$ cat src/rtl/mux2_pkg.sv
// mux2_pkg: shared defaults and FSM state encoding for the two-channel round-robin arbiter.
`default_nettype none

package mux2_pkg;

  localparam int DW_DEFAULT    = 1;
  localparam int CNT_W_DEFAULT = 16;

  typedef enum logic [0:0] {
    ST_EMPTY = 1'b0,
    ST_FULL  = 1'b1
  } state_t;

endpackage

`default_nettype wire

$ cat src/rtl/rr_pick2.sv
// rr_pick2: combinational two-way round-robin pick; a tie goes to the channel
// that did not win last time.
`default_nettype none

module rr_pick2 (
  input  logic v0,
  input  logic v1,
  input  logic last_gnt,
  input  logic en,
  output logic gnt0,
  output logic gnt1,
  output logic gnt_idx
);

  always_comb begin
    gnt0    = en && v0 && (!v1 || last_gnt);
    gnt1    = en && v1 && (!v0 || !last_gnt);
    gnt_idx = gnt1;
  end

endmodule

`default_nettype wire

$ cat src/rtl/mux2_rr_arbiter.sv
// mux2_rr_arbiter: two-channel round-robin arbiter with a single registered output stage.
// Optional per-channel saturating grant counters are enabled with GRANT_CNT_EN.
`default_nettype none

module mux2_rr_arbiter
  import mux2_pkg::*;
#(
  parameter int DW = DW_DEFAULT
`ifdef GRANT_CNT_EN
  ,
  parameter int CNT_W = CNT_W_DEFAULT
`endif
) (
  input  logic          clk,
  input  logic          rst_n,
  input  logic          in0_valid,
  input  logic [DW-1:0] in0_data,
  output logic          in0_ready,
  input  logic          in1_valid,
  input  logic [DW-1:0] in1_data,
  output logic          in1_ready,
  output logic          out_valid,
  input  logic          out_ready,
  output logic [DW-1:0] out_data,
  output logic          out_sel
`ifdef GRANT_CNT_EN
  ,
  output logic [CNT_W-1:0] gnt_cnt0,
  output logic [CNT_W-1:0] gnt_cnt1
`endif
);

  state_t state;
  logic   last_gnt;
  logic   load_en;
  logic   gnt0;
  logic   gnt1;
  logic   gnt_idx;
  logic   grant;

  assign out_valid = (state == ST_FULL);
  // The stage can take a new beat when empty or when the held one leaves this cycle.
  assign load_en   = !out_valid || out_ready;
  assign grant     = gnt0 || gnt1;
  assign in0_ready = gnt0;
  assign in1_ready = gnt1;

  rr_pick2 u_pick (
    .v0      (in0_valid),
    .v1      (in1_valid),
    .last_gnt(last_gnt),
    .en      (load_en),
    .gnt0    (gnt0),
    .gnt1    (gnt1),
    .gnt_idx (gnt_idx)
  );

  always_ff @(posedge clk or negedge rst_n) begin
    if (!rst_n) begin
      state    <= ST_EMPTY;
      out_data <= '0;
      out_sel  <= 1'b0;
      last_gnt <= 1'b1;
    end else begin
      case (state)
        ST_EMPTY: begin
          if (grant) begin
            state <= ST_FULL;
          end
        end
        ST_FULL: begin
          if (!grant && out_ready) begin
            state <= ST_EMPTY;
          end
        end
        default: state <= ST_EMPTY;
      endcase
      if (grant) begin
        out_data <= gnt_idx ? in1_data : in0_data;
        out_sel  <= gnt_idx;
        last_gnt <= gnt_idx;
      end
    end
  end

`ifdef GRANT_CNT_EN
  localparam logic [CNT_W-1:0] CNT_MAX = {CNT_W{1'b1}};

  always_ff @(posedge clk or negedge rst_n) begin
    if (!rst_n) begin
      gnt_cnt0 <= '0;
      gnt_cnt1 <= '0;
    end else begin
      if (gnt0 && (gnt_cnt0 != CNT_MAX)) begin
        gnt_cnt0 <= gnt_cnt0 + CNT_W'(1);
      end
      if (gnt1 && (gnt_cnt1 != CNT_MAX)) begin
        gnt_cnt1 <= gnt_cnt1 + CNT_W'(1);
      end
    end
  end
`endif

endmodule

`default_nettype wire

$ cat config.mk
export PLATFORM = ihp-sg13g2
export DESIGN_NAME = mux2_rr_arbiter
export DESIGN_NICKNAME = d
export VERILOG_FILES = /design/src/rtl/mux2_pkg.sv /design/src/rtl/rr_pick2.sv /design/src/rtl/mux2_rr_arbiter.sv
export SDC_FILE = /design/constraint.sdc
export NUM_CORES = 1
export LEC_CHECK = 0
export BUFFER_PORTS_ARGS = -buffer_cell sg13g2_buf_2
export CORE_AREA = 18 18 81 84
export CTS_CLUSTER_DIAMETER = 120
export CTS_CLUSTER_SIZE = 4
export DETAILED_ROUTE_END_ITERATION = 10
export DIE_AREA = 0 0 99 102
export GPL_ROUTABILITY_DRIVEN = 0
export PLACE_DENSITY = 0.33
export SLEW_MARGIN = 25
export SYNTH_ARGS = -nofsm -noshare
export SYNTH_HDL_FRONTEND = slang
export SYNTH_SLANG_ARGS = --single-unit
$ cat constraint.sdc
create_clock -name clk -period 0.95 [get_ports clk]
set_input_delay 0.1425 -clock clk [delete_from_list [all_inputs] [get_ports clk]]
set_output_delay 0.1425 -clock clk [all_outputs]
set_load 0.005 [all_outputs]
* After elaboration in Yosys (flattened, before gate mapping)
Cells that the tools add are included.
** Cells by class
- Reductions and logical operators :: 14
- Bitwise gates (word level) :: 1
- Mux-type cells :: 4
** Operators with widths (number)
- logical AND 1 bit :: 5
- zero test 1 bit :: 5
- logical OR 1 bit :: 4
- two-way mux 1 bit :: 3
- case mux 1 bit (2 select lines) :: 1
- NOT 1 bit :: 1
** Storage, ports and cells
- Output and inout port bits :: 5
- Word-level logic and storage cells :: 23
- Bits of input ports :: 7
- Register bits :: 4

* Logic depth before layout (Yosys ltp)
Gate-level depths: netlist (run 1).
- Depth in word-level cells :: 9
- Depth in mapped cells :: 4
- Gate-level depth less buffers :: 4

* Modules after synthesis
From an unflattened synthesis (run 1), not the netlist that was laid out.
** Second synthesis, totals
- Cell total of the unflattened synthesis :: 19
- Area, all modules :: 372.0 um^2
** Modules (own cells, without submodules)
- mux2_rr_arbiter :: area an instance 308.4 um^2, cells each 13, sequential area each 196.0 um^2, instances 1
- rr_pick2 :: area an instance 63.5 um^2, cells each 6, sequential area each 0.0 um^2, instances 1

* Worst setup path before layout (run 1)
Ideal clock, no wire load.
- Path type :: input-to-reg
- From :: input port out_ready
- To :: register out_data
- Slack :: 237 ps
- Data required time :: 828 ps
- Stages on the path :: 4
- Arrival :: 591 ps
- Buffers on the path :: 0
- Library setup time :: 122 ps
- Cell sequence :: nand2b_2 nand3_1 mux2_1 mux2_1
** On the way
- Longest elaborated chain between the ends :: 4
- Elaborated cells on any way between the ends :: 7
- Those cells by class :: 1 x mux; 6 x reduce/logical
** RTL lines
- from (decl) :: RTL line mux2_rr_arbiter.sv:23 : input logic out_ready,
- logical OR 1 bit (*) :: RTL line mux2_rr_arbiter.sv:43 : assign load_en = !out_valid || out_ready;
- logical AND 1 bit, on equally long branches (2 in a row) :: RTL line rr_pick2.sv:17, rr_pick2.sv:16
- two-way mux 1 bit or logical OR 1 bit (tied branches) :: RTL line mux2_rr_arbiter.sv:79, mux2_rr_arbiter.sv:44
- to (signal assigned) :: RTL line mux2_rr_arbiter.sv:79 : out_data <= gnt_idx ? in1_data : in0_data;
- to (decl) :: RTL line mux2_rr_arbiter.sv:24 : output logic [DW-1:0] out_data,
Mark *: on every way between the ends. The rest lies on a longest branch, timed or not.
A chain may end at the register's enable or synchronous reset.

* Final worst setup path (run 1)
- From :: register state (netlist: out_valid)
- To :: output port in0_ready
** On the way
- Longest elaborated chain between the ends :: 4
** RTL lines
- from (decl) :: RTL line mux2_rr_arbiter.sv:33 : state_t state;
- from (signal assigned) :: RTL line mux2_rr_arbiter.sv:60 : state <= ST_EMPTY;
- from (signal assigned) :: RTL line mux2_rr_arbiter.sv:68 : state <= ST_FULL;
- from (signal assigned) :: RTL line mux2_rr_arbiter.sv:73 : state <= ST_EMPTY;
- zero test 1 bit :: RTL line mux2_rr_arbiter.sv:43
- logical OR 1 bit :: RTL line mux2_rr_arbiter.sv:43
- logical AND 1 bit (2 in a row) :: RTL line rr_pick2.sv:16 : gnt0 = en && v0 && (!v1 || last_gnt);
- to (decl) :: RTL line mux2_rr_arbiter.sv:18 : output logic in0_ready,
Every way passes these cells.

==> results of run 1 <==
-- logic make-up (layout without fill, tap and decap cells) --
group / Yosys count / in the layout / synth area share [%]
AO/OA/AOI/OAI: 3 / 3 / 9.04
multiplexers: 2 / 2 / 10.6
flip-flops: 4 / 4 / 57.4
buffers and inverters: 2 / 17 / 3.19
AND/OR/NAND/NOR: 8 / 8 / 19.7
-- state kept, by name (all words and copies together) (netlist names) --
signal and count:
out_data 1, out_valid 1, out_sel 1, last_gnt 1
-- path summary, 6_finish.rpt --
path                                   to  cells after the start
worst max-delay path            in0_ready                      5
worst min-delay path            out_valid                      3
worst max register to register   out_data                      4
worst min register to register  out_valid                      2
max in group asynchronous         out_sel                      1
min in group asynchronous        out_data                      1
-- cell usage in the layout, fill, tap and decap left out --
| cell type | netlist | routed |
|---|---|---|
| nor2_1 | 1 | 1 |
| mux2_1 | 2 | 2 |
| a21oi_1 | 1 | 1 |
| nand2b_2 | 1 | 1 |
| buf_2 | 0 | 14 |
| nand2_1 | 5 | 5 |
| nand3_1 | 1 | 1 |
| dfrbpq_1 | 4 | 4 |
| buf_1 | 0 | 1 |
| inv_1 | 2 | 2 |
| a21o_1 | 1 | 1 |
| o21ai_1 | 1 | 1 |
-- per-stage QoR --
| step | utilization [%] | total power (W) | hold WS [ns] |
|---|---|---|---|
| after floorplan | - | 0.000305 | 0.240 |
| after global placement | 11.2 | 0.000346 | 0.301 |
| after detailed placement | 11.2 | 0.000346 | 0.301 |
| after CTS | 11.9 | 0.000455 | 0.190 |
| after global routing | 11.9 | 0.000484 | 0.181 |
| final | 11.9 | 0.000445 | 0.195 |
-- routing by layer --
layer	vias up	part of all wire, %	global-route usage, %
Metal1	95	-	-
Metal2	70	52	3.29
Metal3	0	48	2.75
Metal4	0	0	0
Metal5	-	0	0
-- power by group through the flow --
stage          logic [W]  registers, W  clock network [W]
2_1_floorplan  0.0000326      0.000272                  0
3_3_place_gp   0.0000745      0.000272                  0
3_5_place_dp   0.0000735      0.000273                  0
4_1_cts        0.0000746      0.000270           0.000110
5_1_grt        0.0000823      0.000274           0.000127
6_report       0.0000712      0.000270           0.000104
-- layout make-up --
cell class              instances  area, um^2
clock buffers                   3        27.2
fillers                       312        3530
inverters                       2        10.9
multi-input cells              13         134
flip-flops and latches          4         196
repair buffers                 12         107
-- worst max-delay path: stages (launching register included) --
cell	delay [ns]
dfrbpq_1	0.18
nand2b_2	0.05
nand3_1	0.13
buf_1	0.10
inv_1	0.03
buf_2	0.07
==> results.cfg, run 1 <==
[synth]
yosysTopAreaCell = dfrbpq_1
synth_cell_types = 10
yosys-top-cells-area = dfrbpq_1 57%, mux2_1 11%, nand2_1 11%
synth_common_cells = 5 x nand2_1, 4 x dfrbpq_1, 2 x inv_1, 2 x mux2_1
yosys_register_bits = 4
ys_seq_area_share_pct = 57.4
yosysWarnings = 1
synth_top_area_share_pct = 57.4
syn-num-nets = 26
synth_area_um2 = 341
syn_avg_cell_area_um2 = 18.0
syn_inst = 19
synth_ff_type = dfrbpq_1
yosysMostFrequentCell = nand2_1

[floorplanning]
die_x_um = 99
coreArea_mm2 = 0.00401
nWellTaps = 0
rows = 17
start_util_pct = 8.51
top_level_ports = 12
die_area_mm2 = 0.0101
die_h_um = 102

[clock_tree]
holdBufCountCts = 0
cts_sinks = 4
cts_root_buffer = buf_2
clkTransAtPathRegs_ns = 0.03
ctsResizeCount = 0
cts_tree = done
clk_latency_ns = 0.13
clock_tree.buffer_depth = 2
cts_max_level = 1
cts_post_setup_buffers_inserted = 0
cts_made_buffers = 3

[placement]
placedCellCount = 31
port_buffers = 11
preCtsSetupSlack_ns = 0.138
dp_hpwl_um = 722
postPlaceCellArea_um2 = 448

[worst_hold_path]
holdCritPathClass = in2reg
hp-start = in1_valid

[timing]
rsz0062_at_grt = false
finalSetupViolCount = 0
skew_ns = 0.000268
finalSetupTns_ns = 0
relSlewSlack_pct = 94.4
maxSlewViolCount = 0
final.setup.worst_slack_ns = 0.111
hold_viol = 0
timing.fmax_ghz = 1.19
drv_fanout = 0
period_minus_slack_ns = 0.839
period_share_pct = 88.3
worst_pin_slew_ns = 0.140

[power]
peakVddDrop_mv = 3.49
p_per_area_mw_per_mm2 = 936
pwr-share-comb_pct = 16.0
switching_share_pct = 18.2
intPower_w = 0.000364
power_frac_clock_pct = 23.3
p_seq_share_pct = 60.7
switching_power_w = 0.0000811
p_leak_nw = 220

[worst_setup_path]
cp.required_ns = 0.81
crit_start = out_valid
crit_path_start_kind = register
arrival_ns = 0.70
worst-setup-path-type = reg2out
end_kind = output port
r2r_slack_ns = 0.21
critical_path.reg2reg.startpoint = out_valid
crit_fanout = 4

[global_route]
grt_pass1_wl_um = 1320
grt_max_degree = 5
overflow = 0
grt_pass1_vias = 207
antenna_found_initial = 0
grtUsageTotal_pct = 1.50

[layout]
stdcell_count = 34
nNetsFinal = 43
area_delta_synth_final_pct = 39.4
fin_area_um2 = 475
diodes = 0
drive_gt1_share_pct = 44.1

[detailed_routing]
routed-wl-metal4_um = 0
wl_metal3_um = 410
wl_per_cell_um = 25.4
wl_metal2_um = 451
routed-via-count = 165
drt-total-wl_um = 862
viasPerCell = 4.85
drt_pre_antenna_iters = 2
drt_iter0_drc = 11
antenna_left = 0
drc = 0

[job]
drv_cap = 0

[run_status]
status = completed
No activity file was read; power rests on OpenSTA's default activity.
==> inputs of run 2 (changes only) <==
--- a/config.mk
+++ b/config.mk
@@ -11,7 +11,6 @@
 export CTS_CLUSTER_SIZE = 4
 export DETAILED_ROUTE_END_ITERATION = 10
 export DIE_AREA = 0 0 99 102
-export GPL_ROUTABILITY_DRIVEN = 0
 export PLACE_DENSITY = 0.33
 export SLEW_MARGIN = 25
 export SYNTH_ARGS = -nofsm -noshare
==> constraint.sdc (replaced) <==
create_clock -name clk -period 0.95 [get_ports clk]
set_input_delay 0.0475 -clock clk [delete_from_list [all_inputs] [get_ports clk]]
set_output_delay 0.0475 -clock clk [all_outputs]
set_load 0.005 [all_outputs]
==> run 2 against run 1 <==
Clock power hardly changed. Core utilization decreased by 0.18 points. Critical endpoint is now out_data. Combinational power shrank 1%. Critical path type is now reg2reg. Maximum frequency is 9.1% higher.
==> results.cfg, run 2 (synthesized netlist as in run 1, its figures left out) <==
[run_status]
status = completed

[global_route]
grt_max_degree = 5
grt_pass1_wl_um = 1320
grtUsageTotal_pct = 1.47
antenna_found_initial = 0
grt_pass1_vias = 206
overflow = 0

[layout]
final_cell_mix = 14 x buf_2, 5 x nand2_1, 4 x dfrbpq_1
area_delta_synth_final_pct = 37.2
diodes = 0
drive_gt1_share_pct = 45.5
layout_commonest_cell = buf_2
nNetsFinal = 42

[clock_tree]
cts_tree = done
holdBufCountCts = 0
cts_sinks = 4
cts_max_level = 1
cts_root_buffer = buf_2
clock_tree.buffer_depth = 2
clk_latency_ns = 0.14
cts_post_setup_buffers_inserted = 0
clkTransAtPathRegs_ns = 0.03
cts_made_buffers = 3
ctsResizeCount = 0

[worst_setup_path]
cp.required_ns = 0.97
crit_path_start_kind = register
arrival_ns = 0.79
r2r_slack_ns = 0.18
crit_end = out_data
crit_fanout = 4
reg2regPathDepth = 4
crit_start = out_valid
critical_path.reg2reg.startpoint = out_valid
worst-setup-path-type = reg2reg
end_kind = register
r2r_end = out_data

[timing]
period_share_pct = 80.9
relSlewSlack_pct = 94.2
holdWs_ns = 0.0999
finalSetupViolCount = 0
rsz0062_at_grt = false
timing.fmax_ghz = 1.30
hold_viol = 0
worst_pin_slew_ns = 0.146
skew_ns = 0.00342
drv_fanout = 0
maxSlewViolCount = 0
period_minus_slack_ns = 0.768
finalSetupTns_ns = 0

[worst_hold_path]
holdCritPathClass = in2reg

[job]
drv_cap = 0

[detailed_routing]
antenna_left = 0
viasPerCell = 4.97
drc = 0
routed-via-count = 164
wl_metal2_um = 438
wl_metal3_um = 407
drt_iter0_drc = 5
drt-total-wl_um = 845
wl_per_cell_um = 25.6
routed-wl-metal4_um = 0
drt_pre_antenna_iters = 2

[floorplanning]
rows = 17
top_level_ports = 12
die_x_um = 99
start_util_pct = 8.51
nWellTaps = 0
coreArea_mm2 = 0.00401
die_h_um = 102
die_area_mm2 = 0.0101

[power]
p_per_area_mw_per_mm2 = 950
peakVddDrop_mv = 2.06
p_leak_nw = 222

[placement]
globalplace.congestion = 0.451
dp_hpwl_um = 714
port_buffers = 11
==> run 2: cell count changes in the layout (fill, tap and decap cells not counted) <==
cell and change:
buf_1 -1
==> run 2: final cells by class <==
cell class | count | area [um^2]
fill | 302 | 3540
sequential | 4 | 196
multi-input combinational | 13 | 134
timing repair buffer | 11 | 99.8
clock buffer | 3 | 27.2
inverter | 2 | 10.9
==> run 2: how the worst min path moves through the flow <==
stage	startpoint	cells past startpoint	to
floorplan	rst_n	0	last_gnt
detailed placement	in1_valid	3	out_valid
global route	in1_data	2	out_data
CTS	in1_valid	3	out_valid
finish	in1_data	2	out_data
global placement	in1_valid	3	out_valid
==> run 2: per-stage QoR <==
stage	util, %	total power, W	area (um^2)	worst slack [ns]	cells
after floorplan	-	0.000305	341	0.243	19
after global placement	11.0	0.000344	441	0.190	30
after detailed placement	11.0	0.000345	441	0.166	30
after CTS	11.7	0.000452	468	0.158	33
after global routing	11.7	0.000476	468	0.0868	33
final	11.7	0.000445	468	0.182	33
==> run 2: where the power goes <==
group          total (W)  switching (W)  internal (W)
Clock           0.000104      0.0000419     0.0000615
Sequential      0.000271      0.0000107      0.000260
Combinational  0.0000703      0.0000291     0.0000412
Total           0.000445      0.0000817      0.000363
==> run 2: critical path, stage by stage, from the launching register on <==
cell	delay, ns
dfrbpq_1	0.18
nand2b_2	0.05
nand3_1	0.15
mux2_1	0.16
mux2_1	0.11
==> run 2: routing by layer <==
layer   global-route usage (%)  part of all wire, %
Metal5                       0                    0
Metal4                       0                    0
Metal3                    2.56                   48
Metal2                    3.39                   52
